--- src/rtl/fetch_pc_unit_pkg.sv ---
// Shared definitions for the fetch/PC unit: FSM encoding, instruction size,
// reset PC default and the memory read/write encoding.
package fetch_pc_unit_pkg;

   typedef enum logic [1:0] {
      ST_IDLE     = 2'b00,
      ST_REQ      = 2'b01,
      ST_WAIT_MFC = 2'b10
   } fetch_state_e;

   localparam logic [31:0] INSTR_BYTES      = 32'd4;
   localparam logic [31:0] DEFAULT_RESET_PC = 32'h0000_0000;

   // mem_rw encoding, shared with the data-memory interface
   localparam logic MEM_READ  = 1'b1;
   localparam logic MEM_WRITE = 1'b0;

   // True when an address is a legal instruction (word) address
   function automatic logic is_word_aligned(input logic [31:0] addr);
      return (addr[1:0] == 2'b00);
   endfunction

endpackage

--- src/rtl/fetch_pc_unit_pc_npc_reg.sv ---
// PC/nPC register pair with next-nPC selection (JMPL target, branch target,
// sequential) and rejection of word-misaligned JMPL targets.
module pc_npc_reg
   import fetch_pc_unit_pkg::*;
#(
   parameter logic [31:0] RESET_PC = DEFAULT_RESET_PC
) (
   input  logic        clk,
   input  logic        rst_n,
   input  logic        adv_en,
   input  logic        branch_taken,
   input  logic [31:0] disp,
   input  logic        jmpl_load,
   input  logic [31:0] jmpl_addr,
   output logic [31:0] pc,
   output logic [31:0] npc,
   output logic        adv_accept,
   output logic        misaligned
);

   logic [31:0] pc_r;
   logic [31:0] npc_r;
   logic [31:0] npc_next_s;
   logic        bad_target_s;
   logic        misaligned_r;

   // Next-nPC mux: JMPL target beats branch target beats sequential; adders wrap
   always_comb begin
      npc_next_s   = npc_r + INSTR_BYTES;
      bad_target_s = jmpl_load & ~is_word_aligned(jmpl_addr);
      if (jmpl_load) begin
         npc_next_s = jmpl_addr;
      end else if (branch_taken) begin
         npc_next_s = pc_r + disp;
      end else begin
         npc_next_s = npc_r + INSTR_BYTES;
      end
   end

   // A misaligned JMPL target suppresses the whole advance
   assign adv_accept = adv_en & ~bad_target_s;

   // PC/nPC update on an accepted advance
   always_ff @(posedge clk or negedge rst_n) begin
      if (!rst_n) begin
         pc_r  <= RESET_PC;
         npc_r <= RESET_PC + INSTR_BYTES;
      end else if (adv_accept) begin
         pc_r  <= npc_r;
         npc_r <= npc_next_s;
      end else begin
         pc_r  <= pc_r;
         npc_r <= npc_r;
      end
   end

   // One-cycle pulse flagging a rejected JMPL target
   always_ff @(posedge clk or negedge rst_n) begin
      if (!rst_n) begin
         misaligned_r <= 1'b0;
      end else begin
         misaligned_r <= adv_en & bad_target_s;
      end
   end

   assign pc         = pc_r;
   assign npc        = npc_r;
   assign misaligned = misaligned_r;

endmodule

--- src/rtl/fetch_pc_unit.sv ---
// Fetch/PC unit: holds PC/nPC and fetches the instruction at PC into ir via
// the MOV/MFC memory handshake. Optional macro FETCH_TIMEOUT_EN adds an MFC
// timeout that raises a sticky fetch_err; without it fetch_err is tied 0.
module fetch_pc_unit
   import fetch_pc_unit_pkg::*;
#(
   parameter logic [31:0] RESET_PC    = DEFAULT_RESET_PC,
   parameter int          MFC_TIMEOUT = 16
) (
   input  logic        clk,
   input  logic        rst_n,
   input  logic        fetch_req,
   input  logic        advance,
   input  logic        branch_taken,
   input  logic [31:0] disp,
   input  logic        jmpl_load,
   input  logic [31:0] jmpl_addr,
   output logic [31:0] mem_addr,
   output logic        mem_mov,
   output logic        mem_rw,
   input  logic [31:0] mem_data,
   input  logic        mem_mfc,
   output logic [31:0] ir,
   output logic        ir_valid,
   output logic [31:0] pc,
   output logic [31:0] npc,
   output logic        fetch_busy,
   output logic        misaligned,
   output logic        fetch_err
);

   fetch_state_e state_r, state_next_s;
   logic [31:0]  mem_addr_r, mem_addr_next_s;
   logic         mem_mov_r, mem_mov_next_s;
   logic [31:0]  ir_r, ir_next_s;
   logic         ir_valid_r, ir_valid_next_s;
   logic         fetch_busy_r;
   logic         adv_accept_s;
   logic         timeout_s;

   pc_npc_reg #(
      .RESET_PC (RESET_PC)
   ) u_pc_npc_reg (
      .clk          (clk),
      .rst_n        (rst_n),
      .adv_en       (advance & ~fetch_busy_r),
      .branch_taken (branch_taken),
      .disp         (disp),
      .jmpl_load    (jmpl_load),
      .jmpl_addr    (jmpl_addr),
      .pc           (pc),
      .npc          (npc),
      .adv_accept   (adv_accept_s),
      .misaligned   (misaligned)
   );

`ifdef FETCH_TIMEOUT_EN
   localparam int CNT_W = $clog2(MFC_TIMEOUT + 1);
   logic [CNT_W-1:0] mfc_cnt_r;
   logic             fetch_err_r;

   assign timeout_s = (state_r == ST_WAIT_MFC) && !mem_mfc &&
                      (mfc_cnt_r == CNT_W'(MFC_TIMEOUT - 1));

   // Count WAIT_MFC cycles without a completion; restart on every new request
   always_ff @(posedge clk or negedge rst_n) begin
      if (!rst_n) begin
         mfc_cnt_r <= '0;
      end else if (state_r == ST_REQ) begin
         mfc_cnt_r <= '0;
      end else if ((state_r == ST_WAIT_MFC) && !mem_mfc) begin
         mfc_cnt_r <= mfc_cnt_r + CNT_W'(1);
      end else begin
         mfc_cnt_r <= mfc_cnt_r;
      end
   end

   // Sticky timeout flag, cleared only by reset
   always_ff @(posedge clk or negedge rst_n) begin
      if (!rst_n) begin
         fetch_err_r <= 1'b0;
      end else begin
         fetch_err_r <= fetch_err_r | timeout_s;
      end
   end

   assign fetch_err = fetch_err_r;
`else
   assign timeout_s = 1'b0;
   assign fetch_err = 1'b0;
`endif

   // Fetch FSM next state and next values of the registered fetch outputs
   always_comb begin
      state_next_s    = state_r;
      mem_addr_next_s = mem_addr_r;
      mem_mov_next_s  = mem_mov_r;
      ir_next_s       = ir_r;
      ir_valid_next_s = ir_valid_r;
      case (state_r)
         ST_IDLE: begin
            if (fetch_req) begin
               state_next_s    = ST_REQ;
               ir_valid_next_s = 1'b0;
            end else if (adv_accept_s) begin
               ir_valid_next_s = 1'b0;
            end else begin
               state_next_s = ST_IDLE;
            end
         end
         ST_REQ: begin
            mem_addr_next_s = pc;
            mem_mov_next_s  = 1'b1;
            state_next_s    = ST_WAIT_MFC;
         end
         ST_WAIT_MFC: begin
            if (mem_mfc) begin
               ir_next_s       = mem_data;
               ir_valid_next_s = 1'b1;
               mem_mov_next_s  = 1'b0;
               state_next_s    = ST_IDLE;
            end else if (timeout_s) begin
               mem_mov_next_s = 1'b0;
               state_next_s   = ST_IDLE;
            end else begin
               state_next_s = ST_WAIT_MFC;
            end
         end
         default: begin
            mem_mov_next_s = 1'b0;
            state_next_s   = ST_IDLE;
         end
      endcase
   end

   // FSM state and registered fetch outputs
   always_ff @(posedge clk or negedge rst_n) begin
      if (!rst_n) begin
         state_r      <= ST_IDLE;
         mem_addr_r   <= 32'h0000_0000;
         mem_mov_r    <= 1'b0;
         ir_r         <= 32'h0000_0000;
         ir_valid_r   <= 1'b0;
         fetch_busy_r <= 1'b0;
      end else begin
         state_r      <= state_next_s;
         mem_addr_r   <= mem_addr_next_s;
         mem_mov_r    <= mem_mov_next_s;
         ir_r         <= ir_next_s;
         ir_valid_r   <= ir_valid_next_s;
         fetch_busy_r <= (state_next_s != ST_IDLE);
      end
   end

   assign mem_addr   = mem_addr_r;
   assign mem_mov    = mem_mov_r;
   assign mem_rw     = MEM_READ;
   assign ir         = ir_r;
   assign ir_valid   = ir_valid_r;
   assign fetch_busy = fetch_busy_r;

endmodule
--- config.mk ---
export PLATFORM = ihp-sg13g2
export DESIGN_NAME = fetch_pc_unit
export DESIGN_NICKNAME = d
export VERILOG_FILES = /design/src/rtl/fetch_pc_unit_pkg.sv /design/src/rtl/fetch_pc_unit_pc_npc_reg.sv /design/src/rtl/fetch_pc_unit.sv
export SDC_FILE = /design/constraint.sdc
export NUM_CORES = 1
export LEC_CHECK = 0
export ABC_AREA = 1
export BUFFER_PORTS_ARGS = -buffer_cell sg13g2_buf_2
export CORE_ASPECT_RATIO = 1.5
export CORE_UTILIZATION = 42
export CTS_CLUSTER_SIZE = 8
export DETAILED_ROUTE_END_ITERATION = 8
export PLACE_DENSITY = 0.77
export SYNTH_ARGS = -nofsm -noshare
export SYNTH_HDL_FRONTEND = slang
export SYNTH_SLANG_ARGS = --single-unit
--- constraint.sdc ---
create_clock -name clk -period 4.7 [get_ports clk]
set_input_delay 0 -clock clk [delete_from_list [all_inputs] [get_ports clk]]
set_output_delay 0 -clock clk [all_outputs]
set_load 0.005 [all_outputs]
--- ihp-sg13g2_excerpts/config.mk ---
# Some lines of ihp-sg13g2/config.mk
# The design's config.mk overrides what is set with ?=.
export DONT_USE_CELLS += \
sg13g2_lgcp_1 \
sg13g2_sighold \
sg13g2_slgcp_1 \
sg13g2_dfrbp_2
export IO_PLACER_V ?= Metal2
export IO_PLACER_H ?= Metal3
export CORE_MARGIN ?= 17.5
export PLACE_DENSITY ?= 0.65
export MIN_ROUTING_LAYER    ?= Metal2
export MAX_ROUTING_LAYER    ?= Metal5
--- ihp-sg13g2_excerpts/tech.lef ---
# Some lines of ihp-sg13g2/lef/sg13g2_tech.lef
LAYER Metal2
  TYPE ROUTING ;
  DIRECTION VERTICAL ;
  PITCH 0.48 ;
  WIDTH 0.20 ;
END Metal2
LAYER Metal3
  TYPE ROUTING ;
  DIRECTION HORIZONTAL ;
  PITCH 0.42 ;
  WIDTH 0.20 ;
END Metal3
LAYER Metal4
  TYPE ROUTING ;
  DIRECTION VERTICAL ;
  PITCH 0.48 ;
  WIDTH 0.20 ;
END Metal4
LAYER Metal5
  TYPE ROUTING ;
  DIRECTION HORIZONTAL ;
  PITCH 0.42 ;
  WIDTH 0.20 ;
END Metal5
# Some lines of ihp-sg13g2/lef/sg13g2_stdcell.lef
SITE CoreSite
  CLASS CORE ;
  SIZE 0.48 BY 3.78 ;
END CoreSite
--- ihp-sg13g2_excerpts/setRC.tcl ---
# Some lines of ihp-sg13g2/setRC.tcl
# kohm/um and pF/um, for estimates until the routed wires are extracted.
set_layer_rc -layer Metal2 -resistance 2.53519E-03 -capacitance 1.69121E-04
set_layer_rc -layer Metal3 -resistance 1.54329E-03 -capacitance 1.82832E-04
set_layer_rc -layer Metal4 -resistance 6.31424E-04 -capacitance 1.66454E-04
set_layer_rc -layer Metal5 -resistance 6.84051E-04 -capacitance 8.57431E-05
set_wire_rc -signal -resistance 2.07259E-03 -capacitance 1.73072E-04
set_wire_rc -clock -resistance 2.48603E-03 -capacitance 1.44812E-04
--- ihp-sg13g2_excerpts/cells.lib ---
/* Parts of the Liberty data used for synthesis and timing (excerpt, values as in the source). It
   holds, for a selection of cell families, the type with the most total area after synthesis of run
   1. Some cells of the worst setup path after synthesis of run 1 are included. Some of that path's
   arcs have their delay table, in full. Further tables are examples, with their first few index
   points only. Other cells, attributes and tables are omitted. */
/* ihp-sg13g2/lib/sg13g2_stdcell_typ_1p20V_25C.lib */
library (sg13g2_stdcell_typ_1p20V_25C) {
  delay_model : table_lookup;
  capacitive_load_unit (1,pf);
  leakage_power_unit : "1pW";
  time_unit : "1ns";
  voltage_unit : "1V";
  input_threshold_pct_fall : 50;
  input_threshold_pct_rise : 50;
  nom_temperature : 25;
  nom_voltage : 1.2;
  output_threshold_pct_fall : 50;
  output_threshold_pct_rise : 50;
  slew_lower_threshold_pct_fall : 20;
  slew_lower_threshold_pct_rise : 20;
  slew_upper_threshold_pct_fall : 80;
  slew_upper_threshold_pct_rise : 80;
  operating_conditions (sg13g2_stdcell_typ_1p20V_25C) {
    process : 1;
    temperature : 25;
    voltage : 1.2;
  }
  lu_table_template (TIMING_DELAY_7x7ds1) {
    variable_1 : input_net_transition;
    variable_2 : total_output_net_capacitance;
  }
  power_lut_template (passive_POWER_7x1ds1) {
    variable_1 : input_transition_time;
  }
  cell (sg13g2_a21oi_1) {
    area : 9.072;
    cell_leakage_power : 114.477;
    pin (Y) {
      direction : "output";
      function : "!((A1*A2)+B1)";
    }
    pin (A1) {
      direction : "input";
      capacitance : 0.00301392;
    }
    pin (A2) {
      direction : "input";
      capacitance : 0.00304949;
    }
    pin (B1) {
      direction : "input";
      capacitance : 0.00287829;
    }
  }
  cell (sg13g2_dfrbpq_1) {
    area : 48.9888;
    cell_leakage_power : 510.516;
    pin (Q) {
      direction : "output";
      function : "IQ";
    }
    pin (CLK) {
      direction : "input";
      capacitance : 0.00276968;
      internal_power () {
        rise_power (passive_POWER_7x1ds1) {
          index_1 ("0.0186, 0.0966");
          values ( \
            "0.0110468, 0.0106605" \
          );
        }
      }
    }
    pin (D) {
      direction : "input";
      capacitance : 0.00141962;
    }
    pin (RESET_B) {
      direction : "input";
      capacitance : 0.00508666;
    }
    ff (IQ,IQN) {
      clear : "RESET_B'";
      clocked_on : "CLK";
      next_state : "D";
    }
  }
  cell (sg13g2_inv_4) {
    area : 10.8864;
    pin (Y) {
      direction : "output";
      function : "!(A)";
      timing () {
        related_pin : "A";
        timing_sense : negative_unate;
        timing_type : combinational;
        cell_fall (TIMING_DELAY_7x7ds1) {
          index_1 ("0.0186, 0.0966, 0.174, 0.3294, 0.6408, 1.263, 2.5074");
          index_2 ("0.001, 0.0936, 0.156, 0.2592, 0.432, 0.72, 1.2");
          values ( \
            "0.0162646, 0.0721143, 0.106943, 0.164463, 0.260761, 0.421334, 0.688736", \
            "0.0319803, 0.117677, 0.155566, 0.214491, 0.310953, 0.471342, 0.73874", \
            "0.0399339, 0.151627, 0.196367, 0.260684, 0.359729, 0.520436, 0.787565", \
            "0.0498548, 0.202455, 0.260076, 0.338028, 0.4494, 0.616963, 0.884761", \
            "0.0632911, 0.277363, 0.355427, 0.458509, 0.59727, 0.791468, 1.07765", \
            "0.0809626, 0.381209, 0.492814, 0.63427, 0.822692, 1.06998, 1.41155", \
            "0.10351, 0.516585, 0.67809, 0.883321, 1.14304, 1.48649, 1.93155" \
          );
        }
      }
    }
    pin (A) {
      direction : "input";
      capacitance : 0.0112211;
    }
  }
  cell (sg13g2_nand2_1) {
    area : 7.2576;
    cell_leakage_power : 81.2456;
    pin (Y) {
      direction : "output";
      function : "!(A*B)";
    }
    pin (A) {
      direction : "input";
      capacitance : 0.00288593;
    }
    pin (B) {
      direction : "input";
      capacitance : 0.00297812;
    }
  }
  cell (sg13g2_nor2_2) {
    area : 10.8864;
    pin (Y) {
      direction : "output";
      function : "!(A+B)";
      timing () {
        related_pin : "B";
        timing_sense : negative_unate;
        timing_type : combinational;
        cell_rise (TIMING_DELAY_7x7ds1) {
          index_1 ("0.0186, 0.0966, 0.174, 0.3294, 0.6408, 1.263, 2.5074");
          index_2 ("0.001, 0.0234, 0.039, 0.0648, 0.108, 0.18, 0.3");
          values ( \
            "0.0310609, 0.0993172, 0.144975, 0.219761, 0.344584, 0.552478, 0.899323", \
            "0.0515849, 0.133242, 0.179925, 0.255235, 0.380412, 0.588677, 0.935714", \
            "0.062146, 0.161613, 0.212425, 0.289809, 0.415365, 0.623506, 0.970105", \
            "0.0767924, 0.204997, 0.266687, 0.354271, 0.486423, 0.696637, 1.04305", \
            "0.0960221, 0.26652, 0.346924, 0.456857, 0.612191, 0.839146, 1.19266", \
            "0.121341, 0.34647, 0.454533, 0.599503, 0.797765, 1.07213, 1.46405", \
            "0.153764, 0.45101, 0.594452, 0.790402, 1.05603, 1.41106, 1.90204" \
          );
        }
      }
    }
    pin (A) {
      direction : "input";
      capacitance : 0.00580332;
    }
    pin (B) {
      direction : "input";
      capacitance : 0.00560432;
    }
  }
  cell (sg13g2_o21ai_1) {
    area : 9.072;
    cell_leakage_power : 126.64;
    pin (Y) {
      direction : "output";
      function : "!((A1+A2)*B1)";
    }
    pin (A1) {
      direction : "input";
      capacitance : 0.00337155;
    }
    pin (A2) {
      direction : "input";
      capacitance : 0.0033406;
    }
    pin (B1) {
      direction : "input";
      capacitance : 0.00320963;
    }
  }
}
* Use of the excerpt's cells after synthesis of run 1 *
cells by type
  cell                           number  total area (um^2)
  dfrbpq_1                       134     6564.5
  nand2_1                        170     1233.8
  o21ai_1                        128     1161.2
  a21oi_1                        70      635.0
  nor2_2                         19      206.8
  inv_4                          1       10.9
  types not in the excerpt (24)  371     3359.9
  total                          893     13172.2

* Cell delays on the worst setup path before layout of run 1 *
OpenSTA, ideal clock, no wires.

start of the path
  path kind = reg-to-reg
  launch clock arrival = 0.0000 ns

arc by arc
  cell            pins    transitions  input transition (ns)  output load (pF)  cell delay (ns)
  dfrbpq_1        CLK->Q  rise->rise   0.0000                 0.0195            0.2012
  inv_4           A->Y    rise->fall   0.0882                 0.0114            0.0396
  nor2_2          B->Y    fall->rise   0.0266                 0.0117            0.0664
  nand2_2         A->Y    rise->fall   0.0675                 0.0114            0.0666
  nor2_2          B->Y    fall->rise   0.0538                 0.0058            0.0562
  inv_2           A->Y    rise->fall   0.0481                 0.0113            0.0384
  nor2_2          B->Y    fall->rise   0.0283                 0.0058            0.0485
  inv_2           A->Y    rise->fall   0.0445                 0.0112            0.0371
  nor2_2          B->Y    fall->rise   0.0274                 0.0089            0.0580
  inv_1           A->Y    rise->fall   0.0558                 0.0055            0.0422
  nor2_2          B->Y    fall->rise   0.0302                 0.0093            0.0602
  inv_2           A->Y    rise->fall   0.0579                 0.0083            0.0368
  (+23 left out)  -       -            -                      -                 -
  inv_1           A->Y    rise->fall   0.0568                 0.0055            0.0425
  nor2_2          B->Y    fall->rise   0.0304                 0.0088            0.0585
  inv_2           A->Y    rise->fall   0.0558                 0.0111            0.0404
  nor3_2          C->Y    fall->rise   0.0293                 0.0088            0.0849
  inv_2           A->Y    rise->fall   0.0928                 0.0085            0.0468
  nor2_2          B->Y    fall->rise   0.0319                 0.0138            0.0749
  nand2_2         A->Y    rise->fall   0.0763                 0.0051            0.0535
  xnor2_1         B->Y    fall->fall   0.0384                 0.0059            0.1000
  a21oi_2         A1->Y   fall->rise   0.0591                 0.0060            0.0706
  nand2_2         B->Y    rise->fall   0.0538                 0.0055            0.0546
  nand2_2         A->Y    fall->rise   0.0348                 0.0057            0.0316
  nand2_2         A->Y    rise->fall   0.0322                 0.0014            0.0324

at the end point
  arrival time = 2.7572 ns
  data required time = 4.5822 ns
  slack = 1.8250 ns

==> impl_metrics.csv, run 1 <==
group,metric,value,unit
setup_path,path_common_cell,"nor2_2",
floorplan,initial_core_util,42.5,%
setup_path,worstSetupEndpointType,"flip-flop",
sta,rsz0062_at_grt,"no",
sta,hold_viol,0,
sta,relSlewSlack,88.5,%
synthesis,yosys.area.top_type,"dfrbpq_1",
route,avgRoutedWirePerCell,26.7,um
global_route,grt.total_usage,10.1,%
hold_path,hold_start,"disp[2]",
hold_path,hold_path_class,"input port to flip-flop",
setup_path,crit_required,4.95,ns
floorplan,ios,237,
run,maxCapViolCount,0,
setup_path,cp_num_buf_inv,14,
floorplan,coreArea,31000,um2
synthesis,synth.distinct_cells,30,
global_route,grt_pass1_vias,7429,
cells_and_area,drive_gt1_share,25.8,%
cells_and_area,instances_no_fill,1291,
setup_path,cp-start-kind,"flip-flop",
setup_path,critical_path.top_delay_family,"simple AND/OR/NAND/NOR gates",
floorplan,rows,57,
cts,cts.sink_count,134,
power_and_ir_drop,seqPwrFrac,45.7,%
sta,max_freq,0.303,GHz
route,dr.pass1.iters,4,
setup_path,slowest_stage,"dfrbpq_1",
power_and_ir_drop,power_density,300,nW/um2
power_and_ir_drop,p_clk_share,26.2,%
global_route,grt_pass1_wl,51.8,mm
power_and_ir_drop,combPwrFrac,28.1,%
floorplan,tap_cells,0,
route,via_count,7338,
sta,post-route-period-util,70.2,%
sta,drv_slew,0,
outcome,failed_checks,"max-fanout violations",
cts,htreeDepth,5,
route,drtIter0Drc,401,
cts,cts_max_path_buffers,3,
cells_and_area,final_common_cell,"buf_2",
setup_path,worst_r2r_endpoint,"u_pc_npc_reg.npc[31]$_DFFE_PN0P_",
placed_design,hpwlAfterDp,25.5,mm
floorplan,die_x,180,um
sta,worstMarginPinSlew,0.288,ns
synthesis,synthCells,893,
placed_design,placedCellCount,1159,
global_route,grt_max_degree,17,
power_and_ir_drop,p_leak,941,nW
cts,cts_buffers,49,
sta,min_period,3.30,ns
placed_design,pre_cts_ws,1.45,ns
cts,clk_latency,0.37,ns
synthesis,synthesis.area,13200,um2
setup_path,cp_data_arrival_time,3.54,ns
setup_path,reg2reg_from,"u_pc_npc_reg.npc[3]$_DFFE_PN0P_",
sta,drv_fanout,1,
sta,tns,0,ns
global_route,overflow,0,
setup_path,cp.depth,46,
floorplan,dieHeight,252,um
placed_design,gp_congestion,0.542,
power_and_ir_drop,internal_power,4.01,mW
power_and_ir_drop,power.switching,1.49,mW
cts,cts_root_buf,"buf_8",
power_and_ir_drop,swShare,27.0,%
setup_path,worstRegToRegCells,46,
outcome,status,"complete, but fails checks",
setup_path,path_max_fanout,3,
route,finalWirelength,34.4,mm
power_and_ir_drop,ir_drop,6210,uV
cts,cts_tree,"built",
power_and_ir_drop,p_total,5.49,mW
sta,holdWs,0.0226,ns
route,via_per_inst,5.68,
synthesis,yosysWarnings,1,
setup_path,critical_path_class,"flip-flop to flip-flop",
cells_and_area,fin_area,18300,um2
route,ant_nets,0,
placed_design,portBuffers,234,
synthesis,synth_top_area_share,49.8,%
synthesis,syn_nets,996,
cts,clkTransAtPathRegs,0.02,ns
hold_path,hold-path-endpoint,"u_pc_npc_reg.npc[2]$_DFFE_PN1P_",
synthesis,ys_top_cells_by_area,"dfrbpq_1, nand2_1, o21ai_1, a21oi_1, mux2_1",
sta,setup_viol,0,
setup_path,critPathMaxStageDelay,0.23,ns
setup_path,reg2reg_slack,1.40,ns
synthesis,avgSynthCellArea,14.8,um2
cells_and_area,antennaDiodeCount,0,
cells_and_area,final_cell_mix,"buf_2, nand2_1, dfrbpq_1",
global_route,antenna_found_initial,0,
floorplan,fp.dieArea,45200,um2
route,post-route-drc-count,0,
sta,fin_ws,1.40,ns
sta,fin_skew,0.0144,ns
synthesis,ys_seq_area_share,49.8,%
cells_and_area,area_delta_synth_final,38.8,%
hold_path,hold_depth,5,
cells_and_area,fin_nets,1390,
synthesis,synth_seq_cells,134,
placed_design,dpl_cell_area,15500,um2
cells_and_area,utilization,58.9,%
==> worst min-delay path: stages <==
cell	delay, ns
buf_2	0.06
xor2_1	0.08
nor2_1	0.07
o21ai_1	0.07
o21ai_1	0.04
==> cells in the mapped netlist (all sizes together) <==
library cell	count
nand2	183
dfrbpq	134
o21ai	128
inv	121
nor2	72
a21oi	71
buf	38
mux2	34
nand2b	27
nand3	25
xor2	12
a22oi	10
and2	8
xnor2	8
a221oi	7
nand3b	5
nor2b	5
a21o	1
nor3	1
or2	1
tiehi	1
tielo	1
==> power by group through the flow <==
stage | Sequential, mW | Clock [mW] | Combinational (mW)
after floorplan | 2.46 | 0 | 0.803
after global placement | 2.49 | 0 | 1.42
after detailed placement | 2.51 | 0 | 1.45
after CTS | 2.50 | 1.44 | 1.53
after global routing | 2.56 | 1.51 | 1.72
final | 2.51 | 1.44 | 1.54
==> worst max-delay path by stage <==
stage / start / end / slack (ns)
finish: u_pc_npc_reg.npc[3]$_DFFE_PN0P_ / u_pc_npc_reg.npc[31]$_DFFE_PN0P_ / 1.40
global route: u_pc_npc_reg.pc[0]$_DFFE_PN0P_ / u_pc_npc_reg.npc[31]$_DFFE_PN0P_ / 1.01
CTS: u_pc_npc_reg.npc[3]$_DFFE_PN0P_ / u_pc_npc_reg.npc[26]$_DFFE_PN0P_ / 1.42
detailed placement: u_pc_npc_reg.npc[3]$_DFFE_PN0P_ / u_pc_npc_reg.npc[31]$_DFFE_PN0P_ / 1.45
global placement: u_pc_npc_reg.npc[3]$_DFFE_PN0P_ / u_pc_npc_reg.npc[31]$_DFFE_PN0P_ / 1.60
floorplan: u_pc_npc_reg.npc[3]$_DFFE_PN0P_ / u_pc_npc_reg.npc[31]$_DFFE_PN0P_ / 1.82
==> logic make-up (layout without fill, tap and decap cells) <==
group	count (synthesis)	in the layout	share of synthesized area, %
simple gates	327	327	20.1
compound gates	217	217	15.4
buf+inv	159	557	7.60
flops	134	134	49.8
mux	34	34	4.68
xor+xnor	20	20	2.20
other cells	2	2	0.110
==> state kept, by name, indices dropped and copies added (netlist names) <==
register                 count
u_pc_npc_reg.pc             32
mem_addr                    32
fetch_busy                   1
u_pc_npc_reg.misaligned      1
state_r                      2
u_pc_npc_reg.npc            32
mem_mov                      1
ir                          32
ir_valid                     1
==> repair_timing <==
action / CTS / global route
hold buffers: 77 / 0
gates resized for setup: 0 / 0
endpoints found under the hold margin: 74 / 0
setup buffers: 0 / 0
==> metal layers <==
metal	track usage (%)	routed length, um	vias to the layer above
Metal1	-	-	3782
Metal2	27.1	19500	3396
Metal3	14.3	13800	160
Metal4	0.187	1090	0
Metal5	0	0	-
==> cell type report <==
type                            count  area [um2]
Clock buffer                       49        1500
Clock inverter                      6        32.7
Fill cell                        1646       12700
Inverter                          121         688
Multi-Input combinational cell    598        5590
Sequential cell                   134        6560
Tie cell                            2        14.5
Timing Repair Buffer              381        3890
No activity file was read; power rests on OpenSTA's default activity.
==> run 2, diff against run 1 <==
clock period = 3.39 ns   (was 4.7 ns; I/O delays follow)
==> impl_metrics.csv, run 2 (same netlist as run 1, synthesis figures left out) <==
group,metric,value,unit
placed_design,gp_congestion,0.538,
route,wl_metal4,1.21,mm
setup_path,cp_data_arrival_time,3.38,ns
sta,min_period,3.13,ns
cts,clkTransAtPathRegs,0.03,ns
route,drtIter0Drc,491,
cts,clk_latency,0.37,ns
outcome,failed_checks,"max-fanout violations",
global_route,overflow,0,
global_route,grt_max_degree,17,
floorplan,tap_cells,0,
cells_and_area,ff_latch_area,6570,um2
sta,fin_skew,0.00659,ns
setup_path,worst_r2r_endpoint,"u_pc_npc_reg.npc[31]$_DFFE_PN0P_",
sta,relSlewSlack,89.6,%
power_and_ir_drop,power.switching,2.12,mW
global_route,grt.total_usage,10.4,%
sta,setup_viol,0,
floorplan,rows,57,
placed_design,placedCellCount,1159,
global_route,antenna_found_initial,0,
outcome,status,"complete, but fails checks",
cells_and_area,instances_no_fill,1304,
cells_and_area,multi_input_area,5610,um2
cts,cts_max_path_buffers,3,
route,ant_nets,0,
floorplan,coreArea,31000,um2
sta,worstMarginPinSlew,0.260,ns
power_and_ir_drop,p_leak,938,nW
setup_path,crit_start,"u_pc_npc_reg.npc[3]$_DFFE_PN0P_",
power_and_ir_drop,power_density,417,nW/um2
route,dr.pass1.iters,5,
cells_and_area,fin_area,18400,um2
setup_path,path_common_cell,"nor2_2",
route,via_count,7507,
route,finalWirelength,35.5,mm
route,wirelength_metal2,20.1,mm
sta,fin_ws,0.261,ns
cells_and_area,area_delta_synth_final,39.8,%
power_and_ir_drop,swShare,27.6,%
power_and_ir_drop,seqPwrFrac,45.4,%
placed_design,pre_cts_ws,0.176,ns
cts,cts.sink_count,134,
floorplan,fp.dieArea,45200,um2
setup_path,cp-start-kind,"flip-flop",
cts,htreeDepth,5,
placed_design,hpwlAfterDp,25.4,mm
floorplan,die_x,180,um
floorplan,ios,237,
power_and_ir_drop,combPwrFrac,28.3,%
cells_and_area,antennaDiodeCount,0,
cells_and_area,final_cell_mix,"buf_2, nand2_1, dfrbpq_1",
route,avgRoutedWirePerCell,27.2,um
power_and_ir_drop,p_clk_share,26.3,%
placed_design,dpl_cell_area,15500,um2
setup_path,slowest_stage,"dfrbpq_2",
setup_path,worstSetupEndpointType,"flip-flop",
setup_path,critical_path.endpoint,"u_pc_npc_reg.npc[31]$_DFFE_PN0P_",
placed_design,portBuffers,234,
hold_path,hold_path_class,"input port to flip-flop",
cells_and_area,final_common_cell,"buf_2",
route,top_layer,"Metal5",
sta,max_freq,0.320,GHz
setup_path,critPathMaxStageDelay,0.20,ns
cts,cts_root_buf,"buf_8",
setup_path,reg2reg_slack,0.26,ns
cts,cts_tree,"built",
setup_path,reg2reg_from,"u_pc_npc_reg.npc[3]$_DFFE_PN0P_",
cells_and_area,utilization,59.3,%
sta,hold_viol,0,
route,post-route-drc-count,0,
setup_path,critical_path_class,"flip-flop to flip-flop",
setup_path,crit_required,3.64,ns
sta,post-route-period-util,92.3,%
cells_and_area,drive_gt1_share,26.4,%
hold_path,hold_start,"disp[26]",
floorplan,dieHeight,252,um
run,maxCapViolCount,0,
setup_path,path_max_fanout,3,
cells_and_area,final.fill_count,1621,
sta,drv_slew,0,
sta,drv_fanout,1,
route,wl_metal3,14.2,mm
route,via_per_inst,5.76,
global_route,grt_pass1_wl,53.5,mm
power_and_ir_drop,p_total,7.68,mW
global_route,grt_pass1_vias,7483,
floorplan,initial_core_util,42.5,%
setup_path,worstRegToRegCells,46,
power_and_ir_drop,ir_drop,7900,uV
cts,cts_buffers,49,
sta,rsz0062_at_grt,"yes",
cells_and_area,fin_nets,1403,
power_and_ir_drop,internal_power,5.56,mW
==> run 2: per-layer routing <==
metal | global-route usage, % | vias up
Metal5 | 0 | -
Metal4 | 0.00985 | 2
Metal3 | 14.6 | 196
Metal2 | 28.2 | 3502
Metal1 | - | 3807
==> run 2: stage by stage <==
stage	setup TNS [ns]	hold slack [ns]
floorplan	0	0.0970
global placement	0	0.171
detailed placement	0	0.172
CTS	0	0.00934
global route	-0.0436	0.0362
finish	0	0.00294
==> run 2: layout make-up <==
type	count	share of cell area [%]
Clock buffer	49	8.17
Clock inverter	6	0.177
Inverter	121	3.76
Multi-Input combinational cell	598	30.5
Sequential cell	134	35.7
Tie cell	2	0.0788
Timing Repair Buffer	394	21.7
==> run 2: worst min-delay path by stage <==
stage / cells past startpoint / endpoint / slack, ns
2_1_floorplan: 0 / fetch_busy$_DFF_PN0_ / 0.1
3_5_place_dp: 3 / u_pc_npc_reg.misaligned$_DFF_PN0_ / 0.17
5_1_grt: 4 / u_pc_npc_reg.npc[26]$_DFFE_PN0P_ / 0.04
4_1_cts: 5 / u_pc_npc_reg.npc[2]$_DFFE_PN1P_ / 0.009
6_report: 4 / u_pc_npc_reg.npc[26]$_DFFE_PN0P_ / 0.003
3_3_place_gp: 3 / u_pc_npc_reg.misaligned$_DFF_PN0_ / 0.17
==> run 2: critical path: cells and delay by family, from the launching register on <==
kind | cells | cell delay [ns]
AOI/OAI and AO/OA | 1 | 0.07
buffers and inverters | 14 | 0.57
xor gates and xnor gates | 1 | 0.11
DFF | 1 | 0.20
and+or+nand+nor | 30 | 2.04
==> run 2: timing repair <==
action                     CTS  global route
hold endpoints to repair    72             0
setup endpoints to repair    0             6
gates resized for setup      0            10
hold buffers                78             0
setup buffers                0            13
==> run 2: power by group through the flow <==
stage | Sequential (mW) | Clock (mW) | Combinational (mW)
finish | 3.49 | 2.02 | 2.17
CTS | 3.47 | 2.02 | 2.12
detailed placement | 3.48 | 0 | 2.01
global placement | 3.45 | 0 | 1.97
floorplan | 3.42 | 0 | 1.11
global route | 3.56 | 2.12 | 2.41
==> run 3, diff against run 2 <==
PLACE_DENSITY = 0.64   (was 0.77)
==> impl_metrics.csv, run 3 (same netlist as run 1, synthesis figures left out) <==
group,metric,value,unit
outcome,status,"complete, but fails checks",
outcome,failed_checks,"max-fanout violations",
global_route,grt_pass1_wl,49.7,mm
floorplan,die_x,180,um
global_route,overflow,0,
route,ant_nets,0,
setup_path,path_max_fanout,3,
global_route,grt.total_usage,9.63,%
setup_path,reg2reg_from,"u_pc_npc_reg.npc[2]$_DFFE_PN1P_",
setup_path,cp_data_arrival_time,3.57,ns
setup_path,path_common_cell,"buf_1",
sta,post-route-period-util,98.3,%
global_route,grt_max_degree,17,
cells_and_area,fin_area,18800,um2
sta,drv_fanout,1,
power_and_ir_drop,p_total,7.75,mW
sta,max_freq,0.300,GHz
floorplan,fp.dieArea,45200,um2
sta,fin_ws,0.0591,ns
floorplan,dieHeight,252,um
route,dr.pass1.iters,5,
setup_path,critical_path.top_delay_family,"buffers and inverters",
cells_and_area,antennaDiodeCount,0,
cts,cts_buffers,49,
sta,setup_viol,0,
floorplan,initial_core_util,42.5,%
cts,clk_latency,0.38,ns
route,wl_metal4,1.30,mm
setup_path,critPathMaxStageDelay,0.22,ns
cts,cts_max_path_buffers,3,
route,wl_metal3,15.1,mm
route,post-route-drc-count,0,
cells_and_area,final.fill_count,1617,
hold_path,hold_path_class,"input port to flip-flop",
setup_path,critical_path_class,"flip-flop to flip-flop",
global_route,antenna_found_initial,0,
power_and_ir_drop,swShare,27.3,%
route,via_per_inst,5.49,
cells_and_area,area_delta_synth_final,43.0,%
route,via_count,7503,
cts,cts_root_buf,"buf_8",
floorplan,tap_cells,0,
floorplan,rows,57,
sta,drv_slew,0,
power_and_ir_drop,p_clk_share,26.0,%
setup_path,crit_start,"u_pc_npc_reg.npc[2]$_DFFE_PN1P_",
cells_and_area,drive_gt1_share,24.9,%
sta,fin_skew,0.0219,ns
power_and_ir_drop,p_leak,912,nW
power_and_ir_drop,internal_power,5.64,mW
setup_path,cp-start-kind,"flip-flop",
setup_path,worstSetupEndpointType,"flip-flop",
cts,clkTransAtPathRegs,0.03,ns
placed_design,dpl_cell_area,15500,um2
floorplan,ios,237,
cells_and_area,utilization,60.7,%
cts,htreeDepth,5,
route,wirelength_metal2,18.3,mm
cells_and_area,final_common_cell,"buf_2",
route,drtIter0Drc,388,
sta,relSlewSlack,88.8,%
cts,cts_tree,"built",
floorplan,coreArea,31000,um2
power_and_ir_drop,seqPwrFrac,44.7,%
power_and_ir_drop,power_density,412,nW/um2
setup_path,cp_num_buf_inv,36,
placed_design,gp_congestion,0.545,
global_route,grt_pass1_vias,7273,
placed_design,hpwlAfterDp,24.8,mm
power_and_ir_drop,combPwrFrac,29.2,%
power_and_ir_drop,power.switching,2.11,mW
cts,cts.sink_count,134,
sta,worstMarginPinSlew,0.281,ns
sta,hold_viol,0,
power_and_ir_drop,ir_drop,16700,uV
placed_design,portBuffers,234,
placed_design,pre_cts_ws,0.211,ns
run,maxCapViolCount,0,
route,avgRoutedWirePerCell,25.4,um
hold_path,hold_start,"jmpl_load",
setup_path,slowest_stage,"dfrbpq_1",
cells_and_area,fin_nets,1466,
cells_and_area,final_cell_mix,"buf_2, nand2_1, buf_1",
sta,rsz0062_at_grt,"yes",
sta,min_period,3.33,ns
setup_path,crit_required,3.62,ns
sta,tns,0,ns
route,finalWirelength,34.7,mm
## run 3: cell types whose count changed in the layout (fill, tap and decap cells not counted), sizes merged
cell         previous run  this run
buf                   366       432
dlygate4sd3            77        73
dlygate4sd2             0         1
## run 3: area by class of cell
type,instances,area (um2),area share (%)
flip-flops and latches,134,6570,34.9
clock inverters,6,32.7,0.173
tie cells,2,14.5,0.0771
multi-input cells,598,5610,29.8
repair buffers,457,4410,23.4
inverters,121,689,3.66
clock buffers,49,1500,7.99
## run 3: worst register-to-register path: cells and delay by family, from the launching register on
family          cells  stage delay [ns]
compound gates      3             0.25
buf+inv            36             2.44
flops               1             0.22
simple gates        3             0.23
## run 3: what timing repair did
action                                  CTS  global route
hold endpoints to repair                 74             0
endpoints found under the setup margin    0             6
hold buffers                             74             0
setup buffers                             0            82
gates resized for setup                   0             9
## run 3: worst paths after layout
check,endpoint,slack (ns),cells after the start
max,u_pc_npc_reg.npc[4]$_DFFE_PN0P_,0.06,42
min,u_pc_npc_reg.npc[29]$_DFFE_PN0P_,0.02,4
max reg2reg,u_pc_npc_reg.npc[4]$_DFFE_PN0P_,0.06,42
min reg2reg,mem_addr[26]$_DFFE_PN0P_,0.28,2
max in group asynchronous,u_pc_npc_reg.pc[16]$_DFFE_PN0P_,2.17,6
min in group asynchronous,ir[8]$_DFFE_PN0P_,0.23,2
## run 3: power by group through the flow
stage	clock (mW)	sequential (mW)	combinational, mW
2_1_floorplan	0	3.42	1.11
3_3_place_gp	0	3.45	1.99
4_1_cts	2.03	3.46	2.09
6_report	2.02	3.47	2.27
5_1_grt	2.11	3.54	2.52
3_5_place_dp	0	3.47	2.00
## run 3: metrics by stage
stage / cells / hold WS, ns
2_1_floorplan: 893 / 0.0970
3_3_place_gp: 1156 / 0.177
3_5_place_dp: 1156 / 0.176
4_1_cts: 1285 / 0.00708
5_1_grt: 1367 / 0.0138
6_report: 1367 / 0.0243
## run 3: routing by layer
layer   GRT usage [%]  vias to the layer above  part of all wire [%]
Metal5              0                        -                     0
Metal4              0                        0                   3.7
Metal3           15.0                      174                    43
Metal2           24.5                     3397                    53
Metal1              -                     3932                     -
